### src/rtl/pa_core_trap_ctrl_pkg.sv
// Shared constants for the machine-mode trap controller: FSM state codes,
// CSR addresses, cause codes and mstatus bit positions.
package pa_core_trap_ctrl_pkg;

    typedef enum logic [2:0] {
        ST_IDLE    = 3'd0,
        ST_MEPC    = 3'd1,
        ST_MSTATUS = 3'd2,
        ST_MCAUSE  = 3'd3,
        ST_MRET    = 3'd4
    } trap_state_e;

    localparam logic [11:0] CSR_MSTATUS = 12'h300;
    localparam logic [11:0] CSR_MEPC    = 12'h341;
    localparam logic [11:0] CSR_MCAUSE  = 12'h342;

    // Low five cause bits; the interrupt flag lives in the top data bit.
    localparam logic [4:0] CAUSE_ECALL  = 5'd11;
    localparam logic [4:0] CAUSE_EBREAK = 5'd3;
    localparam logic [4:0] CAUSE_SOFT   = 5'd3;

    localparam logic VALID   = 1'b1;
    localparam logic INVALID = 1'b0;

    localparam int MSTATUS_MIE  = 3;
    localparam int MSTATUS_MPIE = 7;
    localparam int MSTATUS_SOFT = 31;

endpackage

### src/rtl/pa_core_trap_ctrl_prio_enc.sv
// Lowest-index-first priority encoder; idx_o is the first set request bit.
module pa_core_prio_enc #(
    parameter int N = 4
) (
    input  logic [N-1:0] req_i,
    output logic         vld_o,
    output logic [3:0]   idx_o
);

    // NOTE: every output gets a default before the loop so no latch is inferred.
    always_comb begin
        vld_o = 1'b0;
        idx_o = '0;
        for (int i = N - 1; i >= 0; i--) begin
            if (req_i[i]) begin
                vld_o = 1'b1;
                idx_o = 4'(i);
            end
        end
    end

endmodule

### src/rtl/pa_core_trap_ctrl.sv
// Machine-mode trap controller: arbitrates exceptions, mret and interrupts,
// then sequences the mepc/mstatus/mcause writes and redirects fetch.
module pa_core_trap_ctrl
    import pa_core_trap_ctrl_pkg::*;
#(
    parameter int IRQ_NUM  = 4,
    parameter int DATA_W   = 32,
    parameter int CSR_W    = 12,
    parameter int VECTORED = 1
) (
    input  logic               clk_i,
    input  logic               rst_i,
    input  logic               inst_set_i,
    input  logic [2:0]         inst_func_i,
    input  logic [DATA_W-1:0]  pc_i,
    input  logic               jump_flag_i,
    input  logic [DATA_W-1:0]  jump_addr_i,
    input  logic [DATA_W-1:0]  csr_mtvec_i,
    input  logic [DATA_W-1:0]  csr_mepc_i,
    input  logic [DATA_W-1:0]  csr_mstatus_i,
    input  logic [IRQ_NUM-1:0] csr_mie_i,
    input  logic [IRQ_NUM-1:0] irq_i,
    output logic [CSR_W-1:0]   csr_waddr_o,
    output logic               csr_waddr_vld_o,
    output logic [DATA_W-1:0]  csr_wdata_o,
    output logic               hold_flag_o,
    output logic               int_req_o,
    output logic [DATA_W-1:0]  int_addr_o,
    output logic [IRQ_NUM-1:0] irq_pend_o
);

    trap_state_e        state_q, state_d;
    logic [IRQ_NUM-1:0] sync1_q, sync2_q, sync3_q;
    logic [IRQ_NUM-1:0] pend_q, pend_d, pend_clr;
    logic [IRQ_NUM-1:0] irq_req, irq_ack;
    logic               irq_vld;
    logic [3:0]         irq_idx;
    logic [DATA_W-1:0]  epc_q, epc_d, cause_q, cause_d, target_q, target_d;
    logic [DATA_W-1:0]  trap_cause, trap_base;
    logic               trap_take, exc_req, mret_req, soft_req, vec_mode;
    logic [CSR_W-1:0]   waddr_q, waddr_d;
    logic               wvld_q, wvld_d, int_req_q, int_req_d;
    logic [DATA_W-1:0]  wdata_q, wdata_d, int_addr_q, int_addr_d;

    assign irq_req = pend_q & csr_mie_i & {IRQ_NUM{csr_mstatus_i[MSTATUS_MIE]}};

    pa_core_prio_enc #(.N(IRQ_NUM)) u_prio_enc (
        .req_i (irq_req),
        .vld_o (irq_vld),
        .idx_o (irq_idx)
    );

    always_comb begin
        exc_req    = inst_set_i & (inst_func_i[2] | inst_func_i[1]);
        mret_req   = inst_set_i & inst_func_i[0];
        soft_req   = csr_mstatus_i[MSTATUS_SOFT] & csr_mstatus_i[MSTATUS_MIE];
        vec_mode   = (VECTORED != 0) && (csr_mtvec_i[1:0] == 2'b01);
        trap_base  = {csr_mtvec_i[DATA_W-1:2], 2'b00};
        trap_cause = '0;
        trap_take  = INVALID;
        irq_ack    = '0;
        if (exc_req) begin
            trap_take       = VALID;
            trap_cause[4:0] = inst_func_i[2] ? CAUSE_ECALL : CAUSE_EBREAK;
        end else if (!mret_req) begin
            if (irq_vld) begin
                trap_take              = VALID;
                trap_cause[DATA_W-1]   = 1'b1;
                trap_cause[4:0]        = {1'b1, irq_idx};
                irq_ack                = IRQ_NUM'(1) << irq_idx;
            end else if (soft_req) begin
                trap_take              = VALID;
                trap_cause[DATA_W-1]   = 1'b1;
                trap_cause[4:0]        = CAUSE_SOFT;
            end
        end
    end

    always_comb begin
        state_d  = state_q;
        epc_d    = epc_q;
        cause_d  = cause_q;
        target_d = target_q;
        pend_clr = '0;
        unique case (state_q)
            ST_IDLE: begin
                if (trap_take) begin
                    state_d  = ST_MEPC;
                    epc_d    = jump_flag_i ? jump_addr_i - DATA_W'(4) : pc_i - DATA_W'(8);
                    cause_d  = trap_cause;
                    target_d = (vec_mode && trap_cause[DATA_W-1])
                             ? trap_base + DATA_W'({trap_cause[4:0], 2'b00})
                             : trap_base;
                    pend_clr = irq_ack;
                end else if (mret_req) begin
                    state_d = ST_MRET;
                end
            end
            ST_MEPC:    state_d = ST_MSTATUS;
            ST_MSTATUS: state_d = ST_MCAUSE;
            ST_MCAUSE:  state_d = ST_IDLE;
            ST_MRET:    state_d = ST_IDLE;
            default:    state_d = ST_IDLE;
        endcase
        // A fresh edge in the acceptance cycle keeps the bit set.
        pend_d = (pend_q & ~pend_clr) | (sync2_q & ~sync3_q);
    end

    always_comb begin
        wvld_d     = INVALID;
        waddr_d    = '0;
        wdata_d    = '0;
        int_req_d  = INVALID;
        int_addr_d = '0;
        case (state_q)
            ST_MEPC: begin
                wvld_d  = VALID;
                waddr_d = CSR_W'(CSR_MEPC);
                wdata_d = epc_q;
            end
            ST_MSTATUS: begin
                wvld_d                = VALID;
                waddr_d               = CSR_W'(CSR_MSTATUS);
                wdata_d               = csr_mstatus_i;
                wdata_d[MSTATUS_MPIE] = csr_mstatus_i[MSTATUS_MIE];
                wdata_d[MSTATUS_MIE]  = 1'b0;
            end
            ST_MCAUSE: begin
                wvld_d     = VALID;
                waddr_d    = CSR_W'(CSR_MCAUSE);
                wdata_d    = cause_q;
                int_req_d  = VALID;
                int_addr_d = target_q;
            end
            ST_MRET: begin
                wvld_d                = VALID;
                waddr_d               = CSR_W'(CSR_MSTATUS);
                wdata_d               = csr_mstatus_i;
                wdata_d[MSTATUS_MIE]  = csr_mstatus_i[MSTATUS_MPIE];
                wdata_d[MSTATUS_MPIE] = 1'b1;
                int_req_d             = VALID;
                int_addr_d            = csr_mepc_i;
            end
            default: ;
        endcase
    end

    // NOTE: sequential state uses non-blocking assignments so all flops update together.
    always_ff @(posedge clk_i) begin
        if (rst_i) begin
            state_q    <= ST_IDLE;
            sync1_q    <= '0;
            sync2_q    <= '0;
            sync3_q    <= '0;
            pend_q     <= '0;
            epc_q      <= '0;
            cause_q    <= '0;
            target_q   <= '0;
            wvld_q     <= INVALID;
            waddr_q    <= '0;
            wdata_q    <= '0;
            int_req_q  <= INVALID;
            int_addr_q <= '0;
        end else begin
            state_q    <= state_d;
            sync1_q    <= irq_i;
            sync2_q    <= sync1_q;
            sync3_q    <= sync2_q;
            pend_q     <= pend_d;
            epc_q      <= epc_d;
            cause_q    <= cause_d;
            target_q   <= target_d;
            wvld_q     <= wvld_d;
            waddr_q    <= waddr_d;
            wdata_q    <= wdata_d;
            int_req_q  <= int_req_d;
            int_addr_q <= int_addr_d;
        end
    end

    assign csr_waddr_o     = waddr_q;
    assign csr_waddr_vld_o = wvld_q;
    assign csr_wdata_o     = wdata_q;
    assign int_req_o       = int_req_q;
    assign int_addr_o      = int_addr_q;
    assign irq_pend_o      = pend_q;
    assign hold_flag_o     = (state_q != ST_IDLE) | wvld_q;

endmodule

### config.mk
export PLATFORM = asap7
export DESIGN_NAME = pa_core_trap_ctrl
export DESIGN_NICKNAME = d
export VERILOG_FILES = /design/src/rtl/pa_core_trap_ctrl_pkg.sv /design/src/rtl/pa_core_trap_ctrl_prio_enc.sv /design/src/rtl/pa_core_trap_ctrl.sv
export SDC_FILE = /design/constraint.sdc
export NUM_CORES = 1
export LEC_CHECK = 0
export BUFFER_PORTS_ARGS = -buffer_cell BUFx2_ASAP7_75t_R
export CORE_MARGIN = 0.5
export CORE_UTILIZATION = 30
export CORNER = WC
export CTS_BUF_LIST = BUFx4_ASAP7_75t_R BUFx8_ASAP7_75t_R
export CTS_CLUSTER_DIAMETER = 25
export DETAILED_ROUTE_END_ITERATION = 10
export GPL_ROUTABILITY_DRIVEN = 0
export HOLD_SLACK_MARGIN = 10.0
export PLACE_DENSITY = 0.6
export SLEW_MARGIN = 30
export SYNTH_ARGS = -nofsm -noshare
export SYNTH_HDL_FRONTEND = slang
export SYNTH_SLANG_ARGS = --single-unit
### constraint.sdc
# times in ps, capacitances in fF
create_clock -name clk_i -period 990 [get_ports clk_i]
set_input_delay 148.5 -clock clk_i [delete_from_list [all_inputs] [get_ports clk_i]]
set_output_delay 148.5 -clock clk_i [all_outputs]
set_load 1 [all_outputs]
=== Word-level counts from Yosys, hierarchy flattened ===
Index checks and enable logic that the tools add are counted.

* Logic and storage cells: 75
* Flip-flop bits (word level): 167

* Shifts and indexed selects: 1
* Mux-type cells: 33
* Bitwise gates (word level): 12
* Add/sub/neg operators: 3
* Reduce and logical (&&, ||, !) cells: 7
* Equal/unequal tests: 6

{| class="wikitable"
|+ Operators by type and width
! kind !! number
|-
| case mux 32 bit (4 select lines) || 1
|-
| two-way mux 32 bit || 2
|-
| case mux 32 bit (2 select lines) || 1
|-
| adder 32 x 7 -> 32 bit || 1
|-
| subtractor 32 x 3 -> 32 bit (second input constant) || 1
|-
| subtractor 32 x 4 -> 32 bit (second input constant) || 1
|-
| case mux 10 bit (3 select lines) || 1
|-
| two-way mux 4 bit || 6
|-
| AND 4 bit || 4
|-
| two-way mux 5 bit || 3
|-
| two-way mux 1 bit || 11
|-
| two-way mux 2 bit || 5
|-
| case mux 3 bit (3 select lines) || 1
|-
| NOT 4 bit || 2
|-
| == test 3 x 2 -> 1 bit (second input constant) || 2
|-
| two-way mux 3 bit || 2
|-
| bitwise OR 4 bit || 1
|-
| OR reduction 2 bit || 2
|-
| OR reduction 4 bit || 1
|-
| left shift 1 x 4 -> 4 bit (first input constant) || 1
|-
| AND 1 bit || 3
|-
| == test 3 x 1 -> 1 bit (second input constant) || 1
|-
| == test 3 bit (second input constant) || 1
|-
| logical NOT 3 bit || 1
|-
| 6 further kinds || 7
|}

=== Logic depth before layout (Yosys ltp) ===
Gate-level depths: netlist of the first run.

* Depth in word-level cells: 15
* Depth in mapped cells: 15

=== Hierarchy ===
From an unflattened synthesis of the first run, not the netlist that was laid out.

* Cells, all modules: 1052
* Area total of the unflattened synthesis: 129.295 µm²

{| class="wikitable"
|+ By module, submodules not included
! module !! cells each !! seq. area each (µm²) !! instances !! area each (µm²)
|-
| pa_core_trap_ctrl || 1043 || 45.781 || 1 || 128.552
|-
| pa_core_prio_enc || 9 || 0.000 || 1 || 0.744
|}

=== Worst setup path after synthesis of the first run ===
Ideal clock, no wire load.

* Path type: input to register
* From: input port pc_i[7]
* To: register epc_q[31]
* Buffers on the path: 2
* Setup time: 9.2 ps
* Slack: 259.4 ps
* Arrival: 721.5 ps
* Stages: 10
* Cell sequence: OR5x2 -> OR4x1 -> BUFx6f -> OR4x1 -> BUFx6f -> OR5x2 -> OR4x1 -> XNOR2x1 -> OA211x2 -> OA21x2

* Longest elaborated chain between the ends: 2

{| class="wikitable"
|+ RTL lines
! what !! line !! RTL
|-
| start, declared || pa_core_trap_ctrl.sv:15 || <nowiki>input logic [DATA_W-1:0] pc_i,</nowiki>
|-
| subtractor 32 x 4 -> 32 bit || pa_core_trap_ctrl.sv:89 || <nowiki>epc_d = jump_flag_i ? jump_addr_i - DATA_W'(4) : pc_i - DATA_W'(8);</nowiki>
|-
| two-way mux 32 bit || pa_core_trap_ctrl.sv:89 ||
|-
| end signal, assigned || pa_core_trap_ctrl.sv:170 || <nowiki>epc_q <= epc_d;</nowiki>
|-
| end, declared || pa_core_trap_ctrl.sv:38 || <nowiki>logic [DATA_W-1:0] epc_q, epc_d, cause_q, cause_d, target_q, target_d;</nowiki>
|}

No other way between the ends.
A chain may end at the register's enable or synchronous reset.

=== Worst setup path after layout of the first run ===
* From: register pend_q[0], in the netlist irq_pend_o[0]
* To: register target_q[28]

* Longest elaborated chain between the ends: 8
* Elaborated cells between the ends (all ways): 15

{| class="wikitable"
|+ RTL lines
! what !! line !! RTL
|-
| start, declared || pa_core_trap_ctrl.sv:34 || <nowiki>logic [IRQ_NUM-1:0] pend_q, pend_d, pend_clr;</nowiki>
|-
| start signal, assigned || pa_core_trap_ctrl.sv:169 || <nowiki>pend_q <= pend_d;</nowiki>
|-
| AND 4 bit * (2 in series) || pa_core_trap_ctrl.sv:45 || <nowiki>assign irq_req = pend_q & csr_mie_i & {IRQ_NUM{csr_mstatus_i[MSTATUS_MIE]}};</nowiki>
|-
| two-way mux 2 bit / two-way mux 1 bit (equally long branches) || pa_core_trap_ctrl_prio_enc.sv:15 || <nowiki>if (req_i[i]) begin</nowiki>
|-
| two-way mux 5 bit / two-way mux 1 bit (equally long branches) || pa_core_trap_ctrl.sv:66 || <nowiki>if (irq_vld) begin</nowiki>
|-
| two-way mux 5 bit / two-way mux 1 bit (equally long branches) || pa_core_trap_ctrl.sv:65 || <nowiki>end else if (!mret_req) begin</nowiki>
|-
| two-way mux 5 bit / two-way mux 1 bit (equally long branches) || pa_core_trap_ctrl.sv:62 || <nowiki>if (exc_req) begin</nowiki>
|-
| adder 32 x 7 -> 32 bit / logical AND 1 bit (equally long branches) || pa_core_trap_ctrl.sv:92, pa_core_trap_ctrl.sv:91 ||
|-
| two-way mux 32 bit || pa_core_trap_ctrl.sv:92 || <nowiki>? trap_base + DATA_W'({trap_cause[4:0], 2'b00})</nowiki>
|-
| end signal, assigned || pa_core_trap_ctrl.sv:172 || <nowiki>target_q <= target_d;</nowiki>
|-
| end, declared || pa_core_trap_ctrl.sv:38 ||
|}

Every way passes the cells marked *; elsewhere a longest branch is shown, timed or not.

==> impl_metrics.env, run 1 <==
export IMPL_outcome="complete, no violations"
export IMPL_synth_distinct_cells=39
export IMPL_grt_ovfl_total=0
export IMPL_firstDrtPassIters=4
export IMPL_yosys_most_used_dff="DFFHQNx1"
export IMPL_synth_area_top_cells="DFFHQNx1, AO32x1, AND2x2"
export IMPL_num_rows=76
export IMPL_fmax_mhz=1407
export IMPL_m2_length_mm=1.534
export IMPL_grt_max_degree=42
export IMPL_yosys_warnings=1
export IMPL_seq_area_frac_synth_pct=35.62
export IMPL_vdd_ir_drop_max_mv=1.159
export IMPL_async_flop_share_pct=0
export IMPL_drive_above_1_share_pct=42.82
export IMPL_fin_crit_ps=710.7
export IMPL_critical_path_arrival_ps=806
export IMPL_slowest_delay_ps=96
export IMPL_synth_area_um2=127.7
export IMPL_setup_viol=0
export IMPL_clk_latency_ps=121
export IMPL_grt_usage_pct=8.608
export IMPL_power_total_mw=0.3783
export IMPL_synth_top_area_share_pct=35.62
export IMPL_syn_avg_cell_area_um2=0.1241
export IMPL_cts_tree="done"
export IMPL_slowest_stage="OA31x2"
export IMPL_tightest_slew_ps=202.6
export IMPL_max_slew_margin_pct=36.67
export IMPL_hp_class="in2reg"
export IMPL_ant_nets=0
export IMPL_postCtsHoldBufs=0
export IMPL_yosysTopAreaCell="DFFHQNx1"
export IMPL_whs_path_depth=2
export IMPL_fin_crit_sh_pct=71.79
export IMPL_crit_path_start_kind="flip-flop"
export IMPL_syn_inst=1029
export IMPL_highest_layer="M5"
export IMPL_grt_pass1_vias=8881
export IMPL_hold_viol=0
export IMPL_cts_path_max_buffers=2
export IMPL_path_delay_family="compound AO/OA/AOI/OAI gates"
export IMPL_dieArea_um2=467.9
export IMPL_numPortBuffers=250
export IMPL_start_util_pct=30.25
export IMPL_final_nets=1390
export IMPL_critPathRequiredTime_ps=1086
export IMPL_crit_chain="INVx1 -> AO22x1 -> OA31x2 -> OA211x2 -> FAx1 -> INVx1 -> AND2x2 -> MAJx2 -> MAJx2 -> AND2x2 -> AND4x1 -> XNOR2x2 -> AOI21x1"
export IMPL_reg2reg_depth=13
export IMPL_clkSinkCount=156
export IMPL_fin_ws_ps=279.3
export IMPL_ios=258
export IMPL_setup_tns_ps=0
export IMPL_drc=0
export IMPL_syn2layout_area_growth_pct=17.79
export IMPL_clock_skew_ps=8.904
export IMPL_num_antenna_cells=0
export IMPL_grt_pass1_wl_mm=4.878
export IMPL_via_count=9843
export IMPL_p_per_area_nw_per_um2=2515
export IMPL_slew_viol_final=0
export IMPL_cts_setup_buffers=0
export IMPL_rsz0062_at_grt="no"
export IMPL_ys_ff_latch=156
export IMPL_clockRootBuffer="BUFx4"
export IMPL_crit_cells=13
export IMPL_m4WireLength_um=282
export IMPL_maxCapViolations=0
export IMPL_via_per_inst=7.143
export IMPL_wl_mm=3.355
export IMPL_p_leak_nw=1783
export IMPL_ys_top_cells_by_count="DFFHQNx1, INVx1, BUFx2"
export IMPL_cts_resized=0
export IMPL_cts_htree_levels=4
export IMPL_fp_dieW_um=21.63
export IMPL_die_height_um=21.63
export IMPL_numCtsBuffers=17
export IMPL_wl_per_cell_um=2.435
export IMPL_wl_m3_mm=1.350
export IMPL_dp_hpwl_mm=2.636
export IMPL_fp_coreArea_um2=422.2
export IMPL_cp_end_kind="flip-flop"
export IMPL_worst_path_max_fanout=15
export IMPL_initialDrtViolationCount=244
export IMPL_critical_path_class="reg2reg"
export IMPL_crit_buf_inv=2
export IMPL_pre_cts_slack_ps=200.9
export IMPL_clkTransAtPathRegs_ps=28
[per-layer routing]
layer | vias up | track usage, %
M2 | 5142 | 22.33
M6 | 0 | 0
M4 | 194 | 3.035
M3 | 640 | 14.12
M5 | 0 | 3.246
M7 | - | 0
M1 | 3867 | -
[layout by cell type, fill, tap and decap left out, types with 19 or more instances in the layout]
| cell type | instances |
|---|---|
| AND3x1 | 34 |
| DFFHQNx1 | 155 |
| INVx1 | 153 |
| NOR2x1 | 26 |
| NAND2x1 | 37 |
| AND2x2 | 88 |
| AO21x1 | 67 |
| XNOR2x2 | 25 |
| OR3x1 | 25 |
| OA211x2 | 36 |
| XOR2x2 | 22 |
| AOI21x1 | 21 |
| BUFx2 | 256 |
| AOI211x1 | 23 |
| OA21x2 | 20 |
| AO32x1 | 68 |
| AND4x1 | 19 |
[metrics by stage]
stage / utilization (%) / cell area [µm²] / hold WS (ps) / instances
after floorplan: - / 128.0 / 71.70 / 1035
after global routing: 35.63 / 150.4 / 36.87 / 1378
final: 35.63 / 150.4 / 50.52 / 1378
after global placement: 33.99 / 143.5 / 71.78 / 1341
after CTS: 35.63 / 150.4 / 41.87 / 1378
after detailed placement: 34.19 / 144.3 / 72.70 / 1347
[layout make-up]
class,instances,area (µm²)
inverter,156,6.882
clock buffer,17,2.901
multi-input combinational,610,67.36
timing repair buffer,266,19.86
clock inverter,14,3.164
sequential,156,45.50
tie,7,0.3062
tap,152,4.432
fill,2115,271.8
[final timing paths]
path                                               start                        end  slack (ps)
worst min register to register     sync1_q[1]$_SDFF_PP0_      sync2_q[1]$_SDFF_PP0_          72
worst max register to register  irq_pend_o[0]$_SDFF_PP0_  target_q[28]$_SDFFE_PP0P_         279
worst max-delay path            irq_pend_o[0]$_SDFF_PP0_  target_q[28]$_SDFFE_PP0P_         279
worst min-delay path                       csr_mepc_i[1]   int_addr_o[1]$_SDFF_PP0_          51
[power breakdown]
group / leakage, nW / internal, mW / switching (mW)
Combinational: 1290 / 0.0407 / 0.0470
Clock: 80.3 / 0.0522 / 0.0637
Sequential: 416 / 0.166 / 0.00704
[state kept, by name (all words and copies together), names as in the netlist]
register	cells
cause_q	5
csr_waddr_o	4
csr_waddr_vld_o	1
csr_wdata_o	32
epc_q	32
int_addr_o	32
int_req_o	1
irq_pend_o	4
state_q	3
sync1_q	4
sync2_q	4
sync3_q	4
target_q	30
[cells by family after synthesis]
kind of cell / share of synthesized area, %
AOI/OAI and AO/OA: 25.28
xor gates and xnor gates: 6.177
adders and majority gates: 0.3654
buffers and inverters: 11.59
DFF: 35.62
other: 0.03425
and+or+nand+nor: 20.93
Power figures use the tool's default switching activity.
==> run 2, diff against run 1 <==
Settings changed: PLACE_DENSITY 0.6 to 0.61.
Clock period 990 ps to 580 ps, I/O delays scaled along.
==> impl_metrics.env, run 2 (synthesis results as in run 1) <==
export IMPL_r2r_setup_slack_ps=-6
export IMPL_num_antenna_cells=0
export IMPL_grt_usage_pct=8.617
export IMPL_outcome="complete, but fails checks"
export IMPL_busiest_layer="M2"
export IMPL_violations="setup timing"
export IMPL_grtUsagem4_pct=2.555
export IMPL_final_nets=1532
export IMPL_clkPwrFrac_pct=30.5
export IMPL_hp_class="in2reg"
export IMPL_cp_end_kind="flip-flop"
export IMPL_num_rows=76
export IMPL_p_int_mw=0.4581
export IMPL_firstDrtPassIters=4
export IMPL_rsz0062_at_grt="yes"
export IMPL_fp_coreArea_um2=422.2
export IMPL_reg2reg_to="target_q[28]$_SDFFE_PP0P_"
export IMPL_clk_latency_ps=123
export IMPL_die_height_um=21.63
export IMPL_maxCapViolations=0
export IMPL_final_cell_mix="BUFx2, DFFHQNx1, INVx1"
export IMPL_seqPwrFrac_pct=44.3
export IMPL_critPathRequiredTime_ps=678
export IMPL_hold_viol=0
export IMPL_wl_mm=3.374
export IMPL_setup_viol=4
export IMPL_swShare_pct=30.74
export IMPL_worst_path_max_fanout=4
export IMPL_grt_ovfl_total=0
export IMPL_dp_cells=1423
export IMPL_power_total_mw=0.6643
export IMPL_vdd_ir_drop_max_mv=1.681
export IMPL_use_m3_pct=14.08
export IMPL_critical_path_arrival_ps=684
export IMPL_utilization_pct=38.11
export IMPL_start_util_pct=30.25
export IMPL_reg2reg_depth=13
export IMPL_via_per_inst=6.757
export IMPL_p_leak_nw=1975
export IMPL_grt_pass1_vias=9271
export IMPL_dp_hpwl_mm=2.646
export IMPL_mostFrequentLayoutCell="BUFx2"
export IMPL_dieArea_um2=467.9
export IMPL_use_m2_pct=23.01
export IMPL_critical_path_class="reg2reg"
export IMPL_cts_path_max_buffers=2
export IMPL_syn2layout_area_growth_pct=26.01
export IMPL_setup_tns_ps=-20.69
export IMPL_via_count=10280
export IMPL_max_slew_margin_pct=47.54
export IMPL_numPortBuffers=250
export IMPL_r2r_start="irq_pend_o[2]$_SDFF_PP0_"
export IMPL_fin_crit_ps=586.4
export IMPL_power_switching_mw=0.2042
export IMPL_drc=0
export IMPL_ant_nets=0
export IMPL_grt_max_degree=56
export IMPL_fmax_mhz=1705
export IMPL_min_from="csr_mtvec_i[19]"
export IMPL_tightest_slew_ps=167.9
export IMPL_slew_viol_final=0
export IMPL_fin_ws_ps=-6.396
export IMPL_clkSinkCount=156
export IMPL_cts_tree="done"
export IMPL_clock_skew_ps=8.937
export IMPL_clkTransAtPathRegs_ps=29
export IMPL_whs_path_depth=3
export IMPL_grt_pass1_wl_mm=4.940
export IMPL_crit_path_start_kind="flip-flop"
export IMPL_fin_crit_sh_pct=101.1
export IMPL_drive_above_1_share_pct=49.01
export IMPL_initialDrtViolationCount=174
export IMPL_fp_dieW_um=21.63
export IMPL_p_comb_share_pct=25.2
export IMPL_pre_cts_slack_ps=-49.12
export IMPL_wl_per_cell_um=2.218
export IMPL_fillers=2059
export IMPL_ios=258
export IMPL_clockRootBuffer="BUFx4"
export IMPL_numCtsBuffers=17
export IMPL_cts_htree_levels=4
export IMPL_hold_path_end="target_q[19]$_SDFFE_PP0P_"
export IMPL_stdcell_count=1521
export IMPL_p_per_area_nw_per_um2=4128
==> run 2: worst max-delay path, stage by stage, from the launching register on <==
cell and delay, ps:
DFFHQNx1 87, INVx1 33, AO221x1 44, OA31x2 45, OA211x2 46, FAx1 27
INVx1 23, AND2x2 34, MAJx2 36, MAJx2 38, AND2x4 33, AND4x1 45
XNOR2x2 56, AOI21x1 17
==> run 2: timing repair <==
item,4_1_cts,5_1_grt
gates resized for setup,1,0
hold buffers,31,32
hold endpoints to repair,28,32
setup endpoints to repair,5,7
setup buffers,3,0
pin swaps,1,0
gates cloned,0,0
==> run 2: worst max-delay path by stage <==
stage,slack [ps],from,to,depth (start not counted)
6_report,-6,irq_pend_o[2]$_SDFF_PP0_,target_q[28]$_SDFFE_PP0P_,13
5_1_grt,-28,irq_pend_o[2]$_SDFF_PP0_,target_q[28]$_SDFFE_PP0P_,13
4_1_cts,-4,irq_pend_o[2]$_SDFF_PP0_,target_q[28]$_SDFFE_PP0P_,13
3_5_place_dp,-49,inst_func_i[2],target_q[16]$_SDFFE_PP0P_,14
3_3_place_gp,-46,inst_func_i[1],target_q[24]$_SDFFE_PP0P_,14
2_1_floorplan,-60,pc_i[4],epc_q[31]$_SDFFE_PP0P_,10
==> run 2: per-layer routing <==
metal / up-vias / share of wire [%] / wire [µm]
M6: 0 / 0 / 0
M5: 0 / 4.7 / 158
M4: 178 / 7.9 / 265
M1: 4152 / - / -
M3: 579 / 41 / 1377
M7: - / 0 / 0
M2: 5368 / 47 / 1572
==> run 2: power by group through the flow <==
stage	clock network (mW)	registers, mW	logic, mW
floorplan	0	0.301	0.119
global placement	0	0.303	0.161
detailed placement	0	0.303	0.161
CTS	0.207	0.294	0.165
global route	0.214	0.295	0.177
finish	0.203	0.294	0.167
==> run 2: stage by stage <==
step	area [µm²]	hold slack, ps
3_3_place_gp	150.2	72.06
6_report	160.9	19.95
4_1_cts	158.6	10.28
5_1_grt	160.9	8.976
3_5_place_dp	150.5	72.13
2_1_floorplan	128.4	71.70
==> run 2: final cells by class <==
cell class / count / area (µm²) / share of cell area (%)
clock inverters: 14 / 2.508 / 1.559
flip-flops and latches: 156 / 45.50 / 28.28
multi-input cells: 610 / 67.43 / 41.91
clock buffers: 18 / 3.076 / 1.912
tie cells: 7 / 0.3062 / 0.1903
repair buffers: 408 / 30.73 / 19.10
inverters: 156 / 6.911 / 4.295
well taps: 152 / 4.432 / 2.755
==> run 3, diff against run 2 <==
--- a/config.mk
+++ b/config.mk
@@ -15,5 +15,5 @@
 export GPL_ROUTABILITY_DRIVEN = 0
 export HOLD_SLACK_MARGIN = 10.0
-export PLACE_DENSITY = 0.61
+export PLACE_DENSITY = 0.6
 export SLEW_MARGIN = 30
 export SYNTH_ARGS = -nofsm -noshare
==> constraint.sdc (replaced) <==
# times in ps, capacitances in fF
create_clock -name clk_i -period 710 [get_ports clk_i]
set_input_delay 106.5 -clock clk_i [delete_from_list [all_inputs] [get_ports clk_i]]
set_output_delay 106.5 -clock clk_i [all_outputs]
set_load 0.5 [all_outputs]
==> impl_metrics.env, run 3 (synthesis results as in run 1) <==
export IMPL_drc=0
export IMPL_drive_above_1_share_pct=43.48
export IMPL_stdcell_count=1394
export IMPL_mostFrequentLayoutCell="BUFx2"
export IMPL_initialDrtViolationCount=213
export IMPL_via_per_inst=7.115
export IMPL_syn2layout_area_growth_pct=18.27
export IMPL_p_leak_nw=1812
export IMPL_num_rows=76
export IMPL_fmax_mhz=1516
export IMPL_fin_crit_sh_pct=92.89
export IMPL_critPathLaunch="irq_pend_o[0]$_SDFF_PP0_"
export IMPL_numCtsBuffers=17
export IMPL_p_per_area_nw_per_um2=3507
export IMPL_fin_crit_ps=659.5
export IMPL_crit_path_start_kind="flip-flop"
export IMPL_setup_viol=0
export IMPL_wl_mm=3.410
export IMPL_r2r_start="irq_pend_o[0]$_SDFF_PP0_"
export IMPL_power_total_mw=0.5296
export IMPL_fp_coreArea_um2=422.2
export IMPL_clkSinkCount=156
export IMPL_rsz0062_at_grt="no"
export IMPL_ant_nets=0
export IMPL_cts_resized=0
export IMPL_critPathRequiredTime_ps=807
export IMPL_worst_path_max_fanout=6
export IMPL_dp_hpwl_mm=2.683
export IMPL_numPortBuffers=250
export IMPL_critical_path_arrival_ps=757
export IMPL_tightest_slew_ps=203.2
export IMPL_clockRootBuffer="BUFx4"
export IMPL_critical_path_class="reg2reg"
export IMPL_max_slew_margin_pct=36.51
export IMPL_hold_viol=0
export IMPL_hp_class="in2reg"
export IMPL_wl_per_cell_um=2.446
export IMPL_clk_latency_ps=124
export IMPL_start_util_pct=30.25
export IMPL_reg2reg_depth=13
export IMPL_clock_skew_ps=8.887
export IMPL_cts_path_max_buffers=2
export IMPL_cts_setup_buffers=0
export IMPL_reg2reg_to="target_q[28]$_SDFFE_PP0P_"
export IMPL_dp_cells=1356
export IMPL_cts_htree_levels=4
export IMPL_fp_dieW_um=21.63
export IMPL_clkTransAtPathRegs_ps=30
export IMPL_die_height_um=21.63
export IMPL_outcome="complete, no violations"
export IMPL_grt_usage_pct=8.756
export IMPL_firstDrtPassIters=4
export IMPL_ios=258
export IMPL_slew_viol_final=0
export IMPL_num_antenna_cells=0
export IMPL_setup_tns_ps=0
export IMPL_grt_ovfl_total=0
export IMPL_via_count=9919
export IMPL_grt_pass1_wl_mm=4.962
export IMPL_final_cell_mix="BUFx2, DFFHQNx1, INVx1"
export IMPL_final_nets=1405
export IMPL_vdd_ir_drop_max_mv=1.176
export IMPL_grt_pass1_vias=8988
export IMPL_dieArea_um2=467.9
export IMPL_cp_end_kind="flip-flop"
export IMPL_grt_max_degree=55
export IMPL_maxCapViolations=0
export IMPL_crit_path_end="target_q[28]$_SDFFE_PP0P_"
export IMPL_cts_tree="done"
export IMPL_r2r_setup_slack_ps=51
==> run 3: routing by layer <==
metal  up-vias  wire length [µm]  track usage (%)
M7           -                 0                0
M6           0                 0                0
M5           2               185            3.316
M4         194               261            2.656
M3         612              1365            14.06
M2        5212              1597            23.48
M1        3899                 -                -
==> run 3: where the power goes <==
part | switching (mW) | total (mW) | leakage, nW | internal [mW]
Sequential | 0.00961 | 0.241 | 416 | 0.231
Combinational | 0.0657 | 0.125 | 1310 | 0.0577
Clock | 0.0902 | 0.164 | 82.0 | 0.0734
Total | 0.165 | 0.530 | 1810 | 0.362
==> run 3: through the flow <==
| stage | utilization [%] | instance area [µm²] | worst slack, ps | hold slack, ps |
|---|---|---|---|---|
| after floorplan | - | 128.0 | 21.38 | 71.70 |
| after global routing | 35.77 | 151.0 | 27.56 | 15.28 |
| final | 35.77 | 151.0 | 50.51 | 23.75 |
| after detailed placement | 34.35 | 145.0 | 29.65 | 72.68 |
| after global placement | 34.25 | 144.6 | 33.91 | 71.64 |
| after CTS | 35.77 | 151.0 | 50.57 | 18.11 |
==> run 3: how the worst min path moves through the flow <==
stage          cells past startpoint                   endpoint             startpoint  slack (ps)
4_1_cts                            3  target_q[22]$_SDFFE_PP0P_        csr_mtvec_i[22]          18
3_5_place_dp                       1      sync2_q[1]$_SDFF_PP0_  sync1_q[1]$_SDFF_PP0_          73
6_report                           3  target_q[22]$_SDFFE_PP0P_        csr_mtvec_i[22]          24
5_1_grt                            3  target_q[22]$_SDFFE_PP0P_        csr_mtvec_i[22]          15
2_1_floorplan                      1      sync2_q[0]$_SDFF_PP0_  sync1_q[0]$_SDFF_PP0_          72
3_3_place_gp                       1      sync2_q[2]$_SDFF_PP0_  sync1_q[2]$_SDFF_PP0_          72
==> run 3: repair_timing <==
| action | in CTS | in global routing |
|---|---|---|
| endpoints found under the hold margin | 6 | 0 |
| endpoints found under the setup margin | 0 | 0 |
| hold buffers | 6 | 0 |
==> run 3: cell type report <==
cell class                      instances  area (µm²)
Tap cell                              152       4.432
Clock buffer                           17       2.901
Sequential cell                       156       45.50
Clock inverter                         15       2.668
Inverter                              156       6.867
Timing Repair Buffer                  281       20.98
Fill cell                            2090       271.2
Multi-Input combinational cell        610       67.36
Tie cell                                7      0.3062
==> run 3: critical path, stage by stage, from the launching register on <==
cell and delay, ps:
DFFHQNx1 84, INVx1 42, AO22x1 72, OA31x2 59, OA211x2 46, FAx1 27
INVx1 24, AND2x2 37, MAJx2 40, MAJx2 38, AND2x2 38, AND4x1 50
XNOR2x2 56, AOI21x1 18
